[config.mk]
export PLATFORM = asap7
export DESIGN_NAME = cluster_soc_evt_bridge_flat
export DESIGN_NICKNAME = d
export VERILOG_FILES = /design/src/rtl/cluster_soc_evt_bridge_if.sv /design/src/rtl/cluster_soc_evt_bridge.sv /design/src/flat_wrapper.sv
export SDC_FILE = /design/constraint.sdc
export NUM_CORES = 1
export LEC_CHECK = 0
export BUFFER_PORTS_ARGS = -buffer_cell BUFx4_ASAP7_75t_R
export CAP_MARGIN = 0
export CORE_ASPECT_RATIO = 1.4
export CORE_MARGIN = 2
export CORE_UTILIZATION = 56
export CORNER = WC
export CTS_BUF_LIST = BUFx16f_ASAP7_75t_R
export CTS_CLUSTER_DIAMETER = 30
export DETAILED_ROUTE_END_ITERATION = 7
export PLACE_DENSITY = 0.83
export SETUP_SLACK_MARGIN = 2.0
export SLEW_MARGIN = 40
export SYNTH_ARGS = -nofsm -noshare
export SYNTH_HDL_FRONTEND = slang
export SYNTH_SLANG_ARGS = --single-unit
[constraint.sdc]
# times in ps, capacitances in fF
create_clock -name clk_i -period 495 [get_ports clk_i]
set_input_delay 74.25 -clock clk_i [delete_from_list [all_inputs] [get_ports clk_i]]
set_output_delay 74.25 -clock clk_i [all_outputs]
set_load 1 [all_outputs]
[src/rtl/cluster_soc_evt_bridge_if.sv]
// rtl/cluster_soc_evt_bridge_if.sv - cluster-to-SoC event bridge signal bundle
interface cluster_soc_evt_bridge_if #(
    parameter int N_SRC     = 3,
    parameter int CNT_WIDTH = 4
);
    logic [N_SRC-1:0]           evt_pulse_i;
    logic [N_SRC-1:0]           evt_valid_o;
    logic [N_SRC-1:0]           evt_ack_i;
    logic [N_SRC*CNT_WIDTH-1:0] pending_o;
    logic [N_SRC-1:0]           overflow_o;
    logic                       clr_overflow_i;
    logic                       busy_o;

    modport master (
        input  evt_pulse_i,
        input  evt_ack_i,
        input  clr_overflow_i,
        output evt_valid_o,
        output pending_o,
        output overflow_o,
        output busy_o
    );

    modport slave (
        output evt_pulse_i,
        output evt_ack_i,
        output clr_overflow_i,
        input  evt_valid_o,
        input  pending_o,
        input  overflow_o,
        input  busy_o
    );
endinterface

[src/rtl/cluster_soc_evt_bridge.sv]
// rtl/cluster_soc_evt_bridge.sv - per-source event counters driving four-phase valid/ack toward the SoC
module cluster_soc_evt_bridge #(
    parameter int N_SRC     = 3,
    parameter int CNT_WIDTH = 4
) (
    input  logic                    clk_i,
    input  logic                    rst_i,
    cluster_soc_evt_bridge_if.master bus
);
    typedef enum logic [1:0] {
        IDLE     = 2'd0,
        REQ      = 2'd1,
        WAIT_LOW = 2'd2
    } state_e;

    localparam logic [CNT_WIDTH-1:0] CNT_MAX  = '1;
    localparam logic [CNT_WIDTH-1:0] CNT_ZERO = '0;
    localparam logic [CNT_WIDTH-1:0] CNT_ONE  = CNT_WIDTH'(1);

    state_e               state_q [N_SRC];
    state_e               state_d [N_SRC];
    logic [CNT_WIDTH-1:0] cnt_q   [N_SRC];
    logic [CNT_WIDTH-1:0] cnt_d   [N_SRC];
    logic [N_SRC-1:0]     valid_q;
    logic [N_SRC-1:0]     valid_d;
    logic [N_SRC-1:0]     ovf_q;
    logic [N_SRC-1:0]     ovf_d;
    logic [N_SRC-1:0]     ovf_set;
    logic                 busy;

    always_ff @(posedge clk_i or posedge rst_i) begin
        if (rst_i) begin
            for (int i = 0; i < N_SRC; i++) begin
                state_q[i] <= IDLE;
                cnt_q[i]   <= CNT_ZERO;
            end
            valid_q <= '0;
            ovf_q   <= '0;
        end else begin
            for (int i = 0; i < N_SRC; i++) begin
                state_q[i] <= state_d[i];
                cnt_q[i]   <= cnt_d[i];
            end
            valid_q <= valid_d;
            ovf_q   <= ovf_d;
        end
    end

    // Issuing from IDLE consumes one event while a same-edge pulse adds one,
    // so that path can never exceed CNT_MAX; only busy states can saturate.
    always_comb begin
        for (int i = 0; i < N_SRC; i++) begin
            state_d[i] = state_q[i];
            cnt_d[i]   = cnt_q[i];
            ovf_set[i] = 1'b0;
            case (state_q[i])
                IDLE: begin
                    if ((cnt_q[i] != CNT_ZERO) || bus.evt_pulse_i[i]) begin
                        state_d[i] = REQ;
                        if (!bus.evt_pulse_i[i]) begin
                            cnt_d[i] = cnt_q[i] - CNT_ONE;
                        end
                    end
                end
                REQ, WAIT_LOW: begin
                    if (bus.evt_pulse_i[i]) begin
                        if (cnt_q[i] == CNT_MAX) begin
                            ovf_set[i] = 1'b1;
                        end else begin
                            cnt_d[i] = cnt_q[i] + CNT_ONE;
                        end
                    end
                    if ((state_q[i] == REQ) && bus.evt_ack_i[i]) begin
                        state_d[i] = WAIT_LOW;
                    end else if ((state_q[i] == WAIT_LOW) && !bus.evt_ack_i[i]) begin
                        state_d[i] = IDLE;
                    end
                end
                default: begin
                    state_d[i] = IDLE;
                end
            endcase
            valid_d[i] = (state_d[i] == REQ);
            // A drop on the same edge as a clear must remain visible.
            ovf_d[i]   = ovf_set[i] | (ovf_q[i] & ~bus.clr_overflow_i);
        end
    end

    always_comb begin
        busy = 1'b0;
        for (int i = 0; i < N_SRC; i++) begin
            if ((state_q[i] != IDLE) || (cnt_q[i] != CNT_ZERO)) begin
                busy = 1'b1;
            end
        end
    end

    for (genvar g = 0; g < N_SRC; g++) begin : g_pending
        assign bus.pending_o[g*CNT_WIDTH +: CNT_WIDTH] = cnt_q[g];
    end

    assign bus.evt_valid_o = valid_q;
    assign bus.overflow_o  = ovf_q;
    assign bus.busy_o      = busy;
endmodule

[src/flat_wrapper.sv]
// flat-port wrapper written by rule: the top's interface ports become plain ports
module cluster_soc_evt_bridge_flat 
#(
    parameter int N_SRC     = 3,
    parameter int CNT_WIDTH = 4
)
  (clk_i, rst_i, bus_evt_pulse_i, bus_evt_ack_i, bus_clr_overflow_i, bus_evt_valid_o, bus_pending_o, bus_overflow_o, bus_busy_o);
  cluster_soc_evt_bridge_if #(.N_SRC(N_SRC), .CNT_WIDTH(CNT_WIDTH)) bus_i ();
  input  logic clk_i;
  input  logic rst_i;
  input wire logic [$bits(bus_i.evt_pulse_i)-1:0] bus_evt_pulse_i;
  input wire logic [$bits(bus_i.evt_ack_i)-1:0] bus_evt_ack_i;
  input wire logic [$bits(bus_i.clr_overflow_i)-1:0] bus_clr_overflow_i;
  output wire logic [$bits(bus_i.evt_valid_o)-1:0] bus_evt_valid_o;
  output wire logic [$bits(bus_i.pending_o)-1:0] bus_pending_o;
  output wire logic [$bits(bus_i.overflow_o)-1:0] bus_overflow_o;
  output wire logic [$bits(bus_i.busy_o)-1:0] bus_busy_o;
  assign bus_i.evt_pulse_i = bus_evt_pulse_i;
  assign bus_i.evt_ack_i = bus_evt_ack_i;
  assign bus_i.clr_overflow_i = bus_clr_overflow_i;
  assign bus_evt_valid_o = bus_i.evt_valid_o;
  assign bus_pending_o = bus_i.pending_o;
  assign bus_overflow_o = bus_i.overflow_o;
  assign bus_busy_o = bus_i.busy_o;
  cluster_soc_evt_bridge #(.N_SRC(N_SRC), .CNT_WIDTH(CNT_WIDTH)) u_core (.clk_i(clk_i), .rst_i(rst_i), .bus(bus_i));
endmodule
[asap7_excerpts/config.mk]
# Some lines of asap7/config.mk
# A value set with ?= is a default, which the design's own settings replace.
export DONT_USE_CELLS          = *x1p*_ASAP7* *xp*_ASAP7*
export DONT_USE_CELLS          += SDF* ICG*
export MIN_ROUTING_LAYER       ?= M2
export MIN_CLK_ROUTING_LAYER   ?= M4
export MAX_ROUTING_LAYER       ?= M7
[asap7_excerpts/tech.lef]
# Some lines of asap7/lef/asap7_tech_1x_201209.lef
LAYER M1
  TYPE ROUTING ;
  DIRECTION VERTICAL ;
  PITCH 0.036 ;
  WIDTH 0.018 ;
END M1
LAYER M2
  TYPE ROUTING ;
  DIRECTION HORIZONTAL ;
  WIDTH 0.018 ;
  PITCH 0.045 0.036 ;
END M2
LAYER M3
  TYPE ROUTING ;
  DIRECTION VERTICAL ;
  PITCH 0.036 ;
  WIDTH 0.018 ;
END M3
LAYER M4
  TYPE ROUTING ;
  DIRECTION HORIZONTAL ;
  PITCH 0.048 ;
  WIDTH 0.024 ;
END M4
LAYER M5
  TYPE ROUTING ;
  DIRECTION VERTICAL ;
  PITCH 0.048 ;
  WIDTH 0.024 ;
END M5
LAYER M6
  TYPE ROUTING ;
  DIRECTION HORIZONTAL ;
  PITCH 0.064 ;
  WIDTH 0.032 ;
END M6
LAYER M7
  TYPE ROUTING ;
  DIRECTION VERTICAL ;
  PITCH 0.064 ;
  WIDTH 0.032 ;
  TYPE ROUTING ;
  DIRECTION VERTICAL ;
END M7
# Some lines of asap7/lef/asap7sc7p5t_28_R_1x_220121a.lef
SITE asap7sc7p5t
  CLASS CORE ;
  SIZE 0.054 BY 0.270 ;
END asap7sc7p5t
[asap7_excerpts/setRC.tcl]
# Some lines of asap7/setRC.tcl
# kohm/um and fF/um, for estimates until the routed wires are extracted.
set_layer_rc -layer M2 -resistance 4.62311E-02 -capacitance 1.84542E-01
set_layer_rc -layer M3 -resistance 3.63251E-02 -capacitance 1.53955E-01
set_layer_rc -layer M4 -resistance 2.03083E-02 -capacitance 1.89434E-01
set_layer_rc -layer M5 -resistance 1.93005E-02 -capacitance 1.71593E-01
set_layer_rc -layer M6 -resistance 1.18619E-02 -capacitance 1.76146E-01
set_layer_rc -layer M7 -resistance 1.25311E-02 -capacitance 1.47030E-01
set_wire_rc -signal -resistance 3.23151E-02 -capacitance 1.73323E-01
set_wire_rc -clock -resistance 5.13971E-02 -capacitance 1.44549E-01
[asap7_excerpts/cells.lib]
/* Excerpt of the cell library that the flow read, with its values unchanged. It holds, for a
   selection of cell families, the type with the most instances after synthesis of run 1. It also
   covers part of the worst setup path after layout of run 1. Delay tables are given for some arcs
   of that path, cut to the rows and columns near its slews and loads. All files have the units and
   conditions of the first. Other cells, attributes and tables are omitted. */
/* asap7/lib/NLDM/asap7sc7p5t_INVBUF_RVT_SS_nldm_220122.lib.gz */
library (asap7sc7p5t_INVBUF_RVT_SS_nldm_211120) {
  delay_model : table_lookup;
  capacitive_load_unit (1,ff);
  leakage_power_unit : "1pW";
  time_unit : "1ps";
  voltage_unit : "1V";
  nom_temperature : 100;
  nom_voltage : 0.63;
  operating_conditions (PVT_0P63V_100C) {
    process : 1;
    temperature : 100;
    voltage : 0.63;
  }
  cell (BUFx2_ASAP7_75t_R) {
    area : 0.0729;
    leakage_power () {
      value : 1885.9;
    }
    pin (Y) {
      direction : output;
      function : "A";
    }
    pin (A) {
      direction : input;
      capacitance : 0.5065;
    }
  }
  cell (INVx1_ASAP7_75t_R) {
    area : 0.04374;
    leakage_power () {
      value : 707.158;
    }
    pin (Y) {
      direction : output;
      function : "!A";
    }
    pin (A) {
      direction : input;
      capacitance : 0.578766;
    }
  }
}
/* asap7/lib/NLDM/asap7sc7p5t_SEQ_RVT_SS_nldm_220123.lib */
library (asap7sc7p5t_SEQ_RVT_SS_nldm_220123) {
  lu_table_template (delay_template_7x7) {
    variable_1 : input_net_transition;
    variable_2 : total_output_net_capacitance;
  }
  cell (DFFASRHQNx1_ASAP7_75t_R) {
    area : 0.37908;
    leakage_power () {
      value : 4004.39;
    }
    pin (QN) {
      direction : output;
      function : "IQN";
      timing () {
        related_pin : "CLK";
        timing_sense : non_unate;
        timing_type : rising_edge;
        cell_rise (delay_template_7x7) {
          index_1 ("5, 10, 20");
          index_2 ("2.88, 5.76");
          values ( \
            "97.0244, 119.339", \
            "98.8772, 121.191", \
            "102.605, 124.919" \
          );
        }
      }
    }
    pin (CLK) {
      direction : input;
      capacitance : 0.433982;
    }
    pin (D) {
      direction : input;
      capacitance : 0.527811;
    }
    pin (RESETN) {
      direction : input;
      capacitance : 0.704025;
    }
    pin (SETN) {
      direction : input;
      capacitance : 1.02641;
    }
    ff (IQN,IQNN) {
      clear : "!SETN";
      clocked_on : "CLK";
      next_state : "!D";
      preset : "!RESETN";
    }
  }
}
/* asap7/lib/NLDM/asap7sc7p5t_SIMPLE_RVT_SS_nldm_211120.lib.gz */
library (asap7sc7p5t_SIMPLE_RVT_SS_nldm_211120) {
  lu_table_template (delay_template_7x7_x1) {
    variable_1 : input_net_transition;
    variable_2 : total_output_net_capacitance;
  }
  cell (AND4x1_ASAP7_75t_R) {
    area : 0.10206;
    pin (Y) {
      direction : output;
      function : "(A * B * C * D)";
      timing () {
        related_pin : "A";
        timing_sense : positive_unate;
        timing_type : combinational;
        cell_rise (delay_template_7x7_x1) {
          index_1 ("40, 80, 160");
          index_2 ("2.88, 5.76");
          values ( \
            "65.6762, 85.3369", \
            "75.8849, 95.6346", \
            "90.3428, 110.187" \
          );
        }
      }
    }
    pin (A) {
      direction : input;
      capacitance : 0.553061;
    }
    pin (B) {
      direction : input;
      capacitance : 0.510941;
    }
    pin (C) {
      direction : input;
      capacitance : 0.507309;
    }
    pin (D) {
      direction : input;
      capacitance : 0.526481;
    }
  }
  cell (NAND2x1_ASAP7_75t_R) {
    area : 0.08748;
    leakage_power () {
      value : 1019.9;
    }
    pin (Y) {
      direction : output;
      function : "(!A) + (!B)";
      timing () {
        related_pin : "B";
        timing_sense : negative_unate;
        timing_type : combinational;
        cell_fall (delay_template_7x7_x1) {
          index_1 ("40, 80");
          index_2 ("0.72, 1.44");
          values ( \
            "17.6222, 22.6604", \
            "22.5577, 29.4689" \
          );
        }
      }
    }
    pin (A) {
      direction : input;
      capacitance : 0.924899;
    }
    pin (B) {
      direction : input;
      capacitance : 0.924444;
    }
  }
  cell (OR3x1_ASAP7_75t_R) {
    area : 0.08748;
    leakage_power () {
      value : 1201.74;
    }
    pin (Y) {
      direction : output;
      function : "(A) + (B) + (C)";
    }
    pin (A) {
      direction : input;
      capacitance : 0.549179;
    }
    pin (B) {
      direction : input;
      capacitance : 0.510903;
    }
    pin (C) {
      direction : input;
      capacitance : 0.511424;
    }
  }
  cell (OR5x1_ASAP7_75t_R) {
    area : 0.11664;
    pin (Y) {
      direction : output;
      function : "(A) + (B) + (C) + (D) + (E)";
      timing () {
        related_pin : "E";
        timing_sense : positive_unate;
        timing_type : combinational;
        cell_fall (delay_template_7x7_x1) {
          index_1 ("20, 40");
          index_2 ("0.72, 1.44");
          values ( \
            "73.7134, 80.7947", \
            "76.7967, 83.8743" \
          );
        }
      }
    }
    pin (A) {
      direction : input;
      capacitance : 0.483058;
    }
    pin (B) {
      direction : input;
      capacitance : 0.434739;
    }
    pin (C) {
      direction : input;
      capacitance : 0.433194;
    }
    pin (D) {
      direction : input;
      capacitance : 0.434474;
    }
    pin (E) {
      direction : input;
      capacitance : 0.47167;
    }
  }
}
# --- Use of the excerpt's cells after synthesis of run 1 ---
synth_cell_usage:
  columns: ["lib_cell", "count", "area_um2"]
  rows:
  - ["INVx1", 27, 1.181]
  - ["DFFASRHQNx1", 21, 7.961]
  - ["NAND2x1", 12, 1.050]
  - ["OR3x1", 10, 0.875]
  - ["BUFx2", 8, 0.583]
  - ["OR5x1", 5, 0.583]
  - ["AND4x1", 4, 0.408]
  - ["types not in the excerpt (23)", 63, 7.815]
  - ["total", 150, 20.456]

# --- Worst setup path after layout of run 1, arc by arc ---
# Extracted parasitics: loads include the wires, and delays are computed at the effective capacitance, not at the whole load.
layout_path_start:
  kind: "reg2out"
  launch_clk_at_ps: 49.8
layout_path_arcs:
  columns: ["lib_cell", "arc", "edge_in_out", "input_wire_delay_ps", "input_transition_ps", "fanout", "load_cap_fF", "cell_delay_ps", "t_out_ps"]
  rows:
  - ["DFFASRHQNx1", "CLK to QN", "rise to rise", 0.0, 14.8, 5, 4.41, 112.1, 161.9]
  - ["AND4x1", "A to Y", "rise to rise", 0.6, 86.0, 3, 3.15, 78.6, 241.2]
  - ["NAND2x1", "B to Y", "rise to fall", 0.6, 58.6, 1, 0.62, 19.1, 260.9]
  - ["OR5x1", "E to Y", "fall to fall", 0.1, 21.0, 1, 0.69, 73.6, 334.5]
  - ["BUFx4", "A to Y", "fall to fall", 0.1, 25.4, 1, 1.26, 43.7, 378.3]
layout_path_end:
  arrival_ps: 378.5
  required_ps: 420.8
  setup_slack_ps: 42.3

==> reports/results.ini, run 1 <==
[critical_path]
worstRegToRegCells = 7
path_max_fanout = 5
start_kind = flop
worstPathRequired_ps = 421
setup.worst_path.class = reg -> out
cp_num_cells = 4
arrival_ps = 378
crit_buf_inv = 1
worstSetupEndpointType = output port
crit_path_start = u_core.bus.pending_o[10]
crit_chain = AND4x1 -> NAND2x1 -> OR5x1 -> BUFx4
crit_family = simple AND/OR/NAND/NOR gates
crit_slowest_cell = DFFASRHQNx1
rr_startpoint = u_core.bus.evt_valid_o[1]
slowest_delay_ps = 112

[power]
power_density_nw_per_um2 = 12250
ir_drop_mv = 5.882
swShare = 0.3909
combPwrFrac = 0.565
internal_power_w = 0.0001937
pwr-share-seq = 0.285
p_leak_nw = 246.1
clockPowerShare = 0.151
p_total_w = 0.0003184
p_switching_w = 0.0001245

[cts]
clock_path_buffers = 2
cts_root_buffer = BUFx16f
cts.sinks = 21
cts_resized = 0
clk_pin_slew_ps = 15
ctsHoldBuffers = 0
cts_buffers = 3
postCtsSetupRepairBufs = 0
cts_max_level = 1
clk-insertion-delay-late_ps = 50
cts_tree = built

[finish]
layout_common_cells = INVx1, BUFx4, DFFASRHQNx1, TIEHIx1, NAND2x1
fillers = 177
layout-drive-gt1-share = 0.2872
fin_nets = 206
area_growth_pct = 27.08
fin_area_um2 = 26.00
antennaDiodeCount = 0

[sta]
tns_ps = 0
whs_ps = 66.10
drv_slew = 0
timing.fmax_mhz = 2209
finalCriticalPeriod_ps = 452.7
rsz0062_at_grt = no
skew_ps = 1.521
fin_ws_ps = 42.27
setup_violations = 0
tightest_slew_ps = 123.7
post-route-period-util = 0.9146
hold_viol = 0
relSlewSlack = 0.6135

[floorplan]
fp.dieH_um = 11.15
die_x_um = 9.107
initial_core_util = 0.6035
die-area_um2 = 101.5
core_um2 = 33.90
rows = 25
ios = 28

[synth]
ys_ff_latch = 21
syn_avg_cell_area_um2 = 0.1364
yosysSeqAreaShare = 0.3892
synth_flop_cell = DFFASRHQNx1
ys_types = 30
yosys_warnings = 1
ys_async_sr_fraction = 1.000
synth_area_um2 = 20.46
synthCells = 150

[placement]
place_congestion = 0.5364
place_area_um2 = 24.98
place.detailed.hpwl_um = 346.9
io_buffers = 27
dpl_worst_slack_ps = 100.9

[min_path]
hp-class = in -> async

[route]
firstDrtPassIters = 3
ant_nets = 0
drt_wl_total_um = 411
drt_iter0_drc = 66
vias_per_cell = 6.000
route.detailed.drc = 0
vias = 1470
routedWlPerCell_um = 1.678

[global_route]
top_usage_layer = M3
use_m2 = 0.09520
grt_pass1_vias = 1443
grt_usage = 0.05070
grt_pass1_wl_um = 671
grt.overflow.total = 0
m4_usage = 0.02036
grtUsagem3 = 0.1125
grt_max_degree = 13

[run_status]
status = finished, final reports clean

[run]
cap_viol_max_count = 0

## state kept, by name, indices dropped and copies added, names as in the netlist
register	flops
u_core.state_q	4
u_core.bus.overflow_o	3
u_core.bus.pending_o	12
u_core.bus.evt_valid_o	2
## worst reg2reg max path: stages (launching register included)
cell	delay [ps]
DFFASRHQNx1	95
XOR2x2	72
INVx2	20
FAx1	41
INVx1	22
OR4x1	62
AND3x1	33
AOI21x1	18
## through the flow
stage | cells | util
2_1_floorplan | 170 | -
3_3_place_gp | 241 | 0.7368
3_5_place_dp | 241 | 0.7368
4_1_cts | 245 | 0.7669
5_1_grt | 245 | 0.7669
6_report | 245 | 0.7669
## cell families after synthesis
logic type / share of synthesized area
other cells: 0.002138
simple gates: 0.2602
xor+xnor: 0.09765
buf+inv: 0.1119
compound gates: 0.1290
fa+ha+maj: 0.009979
flops: 0.3892
## synthesized netlist by cell type, types with 4 or more instances
cell,n,share of area
INVx1,27,0.058
AOI21x1,4,0.023
NOR2x1,5,0.021
AND3x1,5,0.021
BUFx2,8,0.029
OR3x1,10,0.043
XNOR2x2,5,0.039
XNOR2x1,4,0.034
NAND2x1,12,0.051
DFFASRHQNx1,21,0.39
AND4x1,4,0.020
AO21x1,7,0.030
OR5x1,5,0.029
## power by group through the flow
stage	Clock (W)	Sequential [W]	Combinational [W]
after CTS	0.0000482	0.0000903	0.000181
after global routing	0.0000496	0.0000921	0.000188
after global placement	0	0.0000896	0.000176
after floorplan	0	0.0000836	0.000153
final	0.0000479	0.0000906	0.000180
after detailed placement	0	0.0000908	0.000180
## layer usage
metal / wire (µm) / share of wire / up-vias
M1: - / - / 559
M2: 126 / 0.31 / 809
M3: 224 / 0.55 / 87
M4: 47 / 0.11 / 15
M5: 13 / 0.032 / 0
M6: 0 / 0 / 0
M7: 0 / 0 / -
## path summary, 6_finish.rpt
check / end / slack (ps)
worst min register to register: u_core.bus.overflow_o[1] / 104
worst max-delay path: bus_busy_o / 42
worst min-delay path: u_core.state_q[1] / 66
min in group clk_i: u_core.state_q[1] / 68
max in group asynchronous: u_core.bus.pending_o[7] / 314
worst max register to register: u_core.bus.pending_o[6] / 102
## cell type report
type                            instances  area, µm²  area share
Inverter                               30      1.356     0.05216
Tap cell                               50      1.458     0.05609
Clock buffer                            3     0.9623     0.03702
Multi-Input combinational cell         87      10.16      0.3909
Timing Repair Buffer                   32      3.120      0.1200
Clock inverter                          1    0.05832    0.002243
Tie cell                               21     0.9185     0.03533
Sequential cell                        21      7.961      0.3062
Note: power is estimated with default switching activity, not from simulation.
==> run 2, diff against run 1 <==
--- a/config.mk
+++ b/config.mk
@@ -5,16 +5,16 @@
 export SDC_FILE = /design/constraint.sdc
 export NUM_CORES = 1
 export LEC_CHECK = 0
-export BUFFER_PORTS_ARGS = -buffer_cell BUFx4_ASAP7_75t_R
 export CAP_MARGIN = 0
 export CORE_ASPECT_RATIO = 1.4
 export CORE_MARGIN = 2
-export CORE_UTILIZATION = 56
+export CORE_UTILIZATION = 62
 export CORNER = WC
 export CTS_BUF_LIST = BUFx16f_ASAP7_75t_R
 export CTS_CLUSTER_DIAMETER = 30
 export DETAILED_ROUTE_END_ITERATION = 7
-export PLACE_DENSITY = 0.83
+export DONT_BUFFER_PORTS = 1
+export PLACE_DENSITY = 0.82
 export SETUP_SLACK_MARGIN = 2.0
 export SLEW_MARGIN = 40
 export SYNTH_ARGS = -nofsm -noshare
==> reports/results.ini, run 2 (synthesis gave the netlist of run 1 again) <==
[run_status]
status = finished, final reports clean  ; unchanged

[placement]
place_area_um2 = 21.96  ; was 24.98 µm²
place_congestion = 0.5437  ; was 0.5364
place.detailed.hpwl_um = 300.2  ; was 346.9 µm
io_buffers = 0  ; was 27

[global_route]
grt_usage = 0.04769  ; was 0.05070
grt_pass1_wl_um = 591  ; was 671 µm
grt.overflow.total = 0  ; unchanged
grt_pass1_vias = 1275  ; was 1443
grt_max_degree = 22  ; was 13

[route]
routedWlPerCell_um = 1.728  ; was 1.678 µm
dr_wl_m4_um = 48  ; was 47 µm
firstDrtPassIters = 4  ; was 3
wl_m2_um = 109  ; was 126 µm
vias_per_cell = 6.249  ; was 6.000
drt_wl_total_um = 368  ; was 411 µm
ant_nets = 0  ; unchanged
vias = 1331  ; was 1470
drt_iter0_drc = 65  ; was 66
wl_m3_um = 189  ; was 224 µm
route.detailed.drc = 0  ; unchanged

[sta]
setup_violations = 0  ; unchanged
finalCriticalPeriod_ps = 433.5  ; was 452.7 ps
timing.fmax_mhz = 2307  ; was 2209 MHz
relSlewSlack = 0.5743  ; was 0.6135
hold_viol = 0  ; unchanged
skew_ps = 2.175  ; was 1.521 ps
rsz0062_at_grt = no  ; unchanged
tns_ps = 0  ; unchanged
post-route-period-util = 0.8757  ; was 0.9146
whs_ps = 28.28  ; was 66.10 ps
tightest_slew_ps = 136.2  ; was 123.7 ps
drv_slew = 0  ; unchanged

[finish]
fillers = 155  ; was 177
final_common_cell = INVx1
layout_common_cells = INVx1, DFFASRHQNx1, TIEHIx1  ; was INVx1, BUFx4, DFFASRHQNx1, TIEHIx1, NAND2x1
layout-drive-gt1-share = 0.1576  ; was 0.2872
area_growth_pct = 12.26  ; was 27.08%
fin_nets = 176  ; was 206
largest_reg_flops = 12  ; unchanged
post-route-util = 0.7457  ; was 0.7669
antennaDiodeCount = 0  ; unchanged
fin_area_um2 = 22.96  ; was 26.00 µm²

[critical_path]
setup.worst_path.class = reg -> out  ; unchanged
crit_path_start = u_core.bus.pending_o[9]  ; was u_core.bus.pending_o[10]
worstPathRequired_ps = 421  ; about the same
rr_startpoint = u_core.bus.evt_valid_o[1]  ; unchanged
arrival_ps = 359  ; was 378 ps
worstSetupEndpointType = output port  ; unchanged
start_kind = flop  ; unchanged
path_max_fanout = 9  ; was 5

[power]
ir_drop_mv = 5.987  ; was 5.882 mV
power_density_nw_per_um2 = 12530  ; was 12250 nW/µm²
p_leak_nw = 186.6  ; was 246.1 nW

[cts]
cts_max_level = 1  ; unchanged
cts_buffers = 3  ; unchanged
cts.sinks = 21  ; unchanged
cts_tree = built  ; unchanged
cts_resized = 0  ; unchanged
cts_root_buffer = BUFx16f  ; unchanged
postCtsSetupRepairBufs = 0  ; unchanged
clock_path_buffers = 2  ; unchanged
clk-insertion-delay-late_ps = 50  ; about the same
ctsHoldBuffers = 0  ; unchanged
clk_pin_slew_ps = 15  ; about the same

[floorplan]
die-area_um2 = 95.59  ; was 101.5 µm²
initial_core_util = 0.6643  ; was 0.6035
die_x_um = 8.854  ; was 9.107 µm
core_um2 = 30.79  ; was 33.90 µm²
ios = 28  ; unchanged
rows = 24  ; was 25
fp.dieH_um = 10.80  ; was 11.15 µm

[min_path]
hp-class = in -> reg  ; was in -> async
min_from = bus_evt_ack_i[0]

[run]
cap_viol_max_count = 0  ; unchanged

-- run 2: critical path: stages (launching register included) --
cell and delay, ps:
DFFASRHQNx1 131, AND4x1 79, NAND2x1 18, OR5x1 81
-- run 2: worst paths after layout --
check | endpoint | slack [ps] | depth (start not counted)
worst max-delay path | bus_busy_o | 62 | 3
worst min-delay path | u_core.state_q[5] | 28 | 1
worst max register to register | u_core.bus.pending_o[6] | 101 | 7
worst min register to register | u_core.bus.pending_o[4] | 103 | 1
max in group asynchronous | u_core.bus.overflow_o[0] | 436 | 1
min in group asynchronous | u_core.bus.pending_o[5] | 31 | 1
-- run 2: area by class of cell --
cell class                      instances  area [µm²]  area share
Sequential cell                        21       7.961      0.3467
Clock buffer                            3      0.9623     0.04190
Tie cell                               21      0.9185     0.04000
Inverter                               30       1.371     0.05968
Timing Repair Buffer                    2      0.1458    0.006349
Multi-Input combinational cell         87       10.16      0.4425
Clock inverter                          1     0.04374    0.001905
Tap cell                               48       1.400     0.06095
-- run 2: power by group --
| part | switching [W] | internal (W) |
|---|---|---|
| clock | 0.0000140 | 0.0000331 |
| combinational | 0.0000748 | 0.0000717 |
| sequential | 0.0000284 | 0.0000656 |
| total | 0.000117 | 0.000170 |
-- run 2: per-stage QoR --
step                std cells  setup WS [ps]  total power, W
global route              213          50.75       0.0002993
floorplan                 170          86.74       0.0002362
global placement          209          113.6       0.0002376
finish                    213          61.51       0.0002877
detailed placement        209          101.9       0.0002407
CTS                       213          61.37       0.0002884
-- run 2: per-layer routing --
metal,GRT usage,part of all wire,vias to the layer above
M1,-,-,498
M2,0.08311,0.30,729
M3,0.1032,0.51,84
M4,0.02867,0.13,20
M5,0.01580,0.057,0
M6,0,0,0
M7,0,0,-
==> run 3, diff against run 2 <==
--- a/config.mk
+++ b/config.mk
@@ -5,16 +5,16 @@
 export SDC_FILE = /design/constraint.sdc
 export NUM_CORES = 1
 export LEC_CHECK = 0
+export BUFFER_PORTS_ARGS = -buffer_cell BUFx4_ASAP7_75t_R
 export CAP_MARGIN = 0
 export CORE_ASPECT_RATIO = 1.4
 export CORE_MARGIN = 2
-export CORE_UTILIZATION = 62
+export CORE_UTILIZATION = 56
 export CORNER = WC
 export CTS_BUF_LIST = BUFx16f_ASAP7_75t_R
 export CTS_CLUSTER_DIAMETER = 30
 export DETAILED_ROUTE_END_ITERATION = 7
-export DONT_BUFFER_PORTS = 1
-export PLACE_DENSITY = 0.82
+export PLACE_DENSITY = 0.83
 export SETUP_SLACK_MARGIN = 2.0
 export SLEW_MARGIN = 40
 export SYNTH_ARGS = -nofsm -noshare
==> constraint.sdc (replaced) <==
# times in ps, capacitances in fF
create_clock -name clk_i -period 495 [get_ports clk_i]
set_input_delay 74.25 -clock clk_i [delete_from_list [all_inputs] [get_ports clk_i]]
set_output_delay 74.25 -clock clk_i [all_outputs]
set_load 2 [all_outputs]
==> reports/results.ini, run 3 (synthesis gave the netlist of run 1 again) <==
[sta]
skew_ps = 2.280  ; was 2.175 ps
timing.fmax_mhz = 2230  ; was 2307 MHz
rsz0062_at_grt = no  ; unchanged
setup_violations = 0  ; unchanged
fin_ws_ps = 46.65  ; was 61.51 ps
drv_slew = 0  ; unchanged
finalCriticalPeriod_ps = 448.3  ; was 433.5 ps
post-route-period-util = 0.9058  ; was 0.8757
whs_ps = 67.98  ; was 28.28 ps
hold_viol = 0  ; unchanged
relSlewSlack = 0.5980  ; was 0.5743
tns_ps = 0  ; unchanged
tightest_slew_ps = 128.6  ; was 136.2 ps

[route]
ant_nets = 0  ; unchanged
drt_iter0_drc = 57  ; was 65
routedWlPerCell_um = 1.673  ; was 1.728 µm
route.detailed.drc = 0  ; unchanged
drt_wl_total_um = 410  ; was 368 µm
firstDrtPassIters = 3  ; was 4
vias = 1502  ; was 1331
vias_per_cell = 6.131  ; was 6.249

[run]
cap_viol_max_count = 0  ; unchanged

[floorplan]
die_x_um = 9.107  ; was 8.854 µm
rows = 25  ; was 24
fp.dieH_um = 11.15  ; was 10.80 µm
initial_core_util = 0.6035  ; was 0.6643
die-area_um2 = 101.5  ; was 95.59 µm²
core_um2 = 33.90  ; was 30.79 µm²
ios = 28  ; unchanged

[critical_path]
arrival_ps = 374  ; was 359 ps
path_max_fanout = 5  ; was 9
setup.worst_path.class = reg -> out  ; unchanged
crit_family = simple AND/OR/NAND/NOR gates  ; unchanged
crit_buf_inv = 1  ; was 0
worstPathRequired_ps = 421  ; about the same
start_kind = flop  ; unchanged
crit_chain = AND4x1 -> NAND2x1 -> OR5x1 -> BUFx4  ; was AND4x1 -> NAND2x1 -> OR5x1
worstSetupEndpointType = output port  ; unchanged
crit_slowest_cell = DFFASRHQNx1  ; unchanged
slowest_delay_ps = 111  ; was 131 ps

[cts]
ctsHoldBuffers = 0  ; unchanged
clk-insertion-delay-late_ps = 50  ; about the same
cts_buffers = 3  ; unchanged
clock_path_buffers = 2  ; unchanged
cts_resized = 0  ; unchanged
postCtsSetupRepairBufs = 0  ; unchanged
cts_max_level = 1  ; unchanged
clk_pin_slew_ps = 15  ; about the same
cts_tree = built  ; unchanged
cts_root_buffer = BUFx16f  ; unchanged
cts.sinks = 21  ; unchanged

[placement]
place_congestion = 0.5265  ; was 0.5437
place.detailed.hpwl_um = 341.3  ; was 300.2 µm
io_buffers = 27  ; was 0
dpl_worst_slack_ps = 96.23  ; was 101.9 ps
dp_cells = 241  ; was 209

[finish]
layout_common_cells = INVx1, BUFx4, DFFASRHQNx1, TIEHIx1, NAND2x1  ; was INVx1, DFFASRHQNx1, TIEHIx1
area_growth_pct = 27.01  ; was 12.26%
largest_reg_flops = 12  ; unchanged
antennaDiodeCount = 0  ; unchanged
fin_nets = 206  ; was 176
layout-drive-gt1-share = 0.2821  ; was 0.1576
post-route-util = 0.7665  ; was 0.7457
final_cells = 245  ; was 213
final_common_cell = INVx1  ; unchanged

[power]
ir_drop_mv = 5.435  ; was 5.987 mV
p_leak_nw = 245.7  ; was 186.6 nW
power_density_nw_per_um2 = 12490  ; was 12530 nW/µm²

[global_route]
grt.overflow.total = 0  ; unchanged
grt_usage = 0.04902  ; was 0.04769
m4_usage = 0.02160  ; was 0.02867
grt_pass1_wl_um = 657  ; was 591 µm
top_usage_layer = M3  ; unchanged
use_m2 = 0.09265  ; was 0.08311
grt_max_degree = 13  ; was 22
grt_pass1_vias = 1414  ; was 1275
grtUsagem3 = 0.1101  ; was 0.1032

[run_status]
status = finished, final reports clean  ; unchanged

[min_path]
hp-class = in -> reg  ; unchanged

[run 3: cell types whose count changed in the layout (fill, tap and decap cells not counted), sizes merged]
| cell | before | now |
|---|---|---|
| BUF | 5 | 35 |
[run 3: layer usage]
metal  routed length [µm]  vias to the layer above
M7                      0                        -
M6                      0                        0
M5                      8                        0
M4                     44                       15
M3                    225                       84
M2                    131                      842
M1                      -                      561
[run 3: worst register-to-register path, stage delays in order (launching register included)]
cell         delay [ps]
DFFASRHQNx1          96
XOR2x2               72
INVx2                20
FAx1                 42
INVx1                24
OR4x1                64
AND3x1               34
AOI21x1              19
[run 3: per-stage QoR]
stage	power [W]	cell area [µm²]
after CTS	0.0003252	25.98
after global routing	0.0003359	25.98
final	0.0003244	25.98
after detailed placement	0.0002770	24.98
after floorplan	0.0002422	21.33
after global placement	0.0002718	24.98
[run 3: path summary, 6_finish.rpt]
path	startpoint	to	slack (ps)	cells after the start
worst max-delay path	u_core.bus.pending_o[4]	bus_busy_o	47	4
worst min-delay path	bus_evt_ack_i[0]	u_core.state_q[5]	68	2
worst max register to register	u_core.bus.evt_valid_o[1]	u_core.bus.pending_o[6]	92	7
worst min register to register	u_core.bus.pending_o[4]	u_core.bus.pending_o[4]	104	1
max in group asynchronous	rst_i	u_core.bus.pending_o[5]	312	3
min in group asynchronous	rst_i	u_core.bus.evt_valid_o[2]	68	2
[run 3: layout make-up]
cell class	instances	area [µm²]
tie cells	21	0.9185
flip-flops and latches	21	7.961
repair buffers	32	3.120
clock inverters	1	0.04374
fillers	176	7.917
clock buffers	3	0.9623
multi-input cells	87	10.16
inverters	30	1.356
well taps	50	1.458
[run 3: power by group]
group | internal, W | switching, W | leakage [nW]
sequential | 0.0000656 | 0.0000245 | 48.5
combinational | 0.0000950 | 0.0000916 | 176
clock | 0.0000331 | 0.0000144 | 21.6
total | 0.000194 | 0.000130 | 246
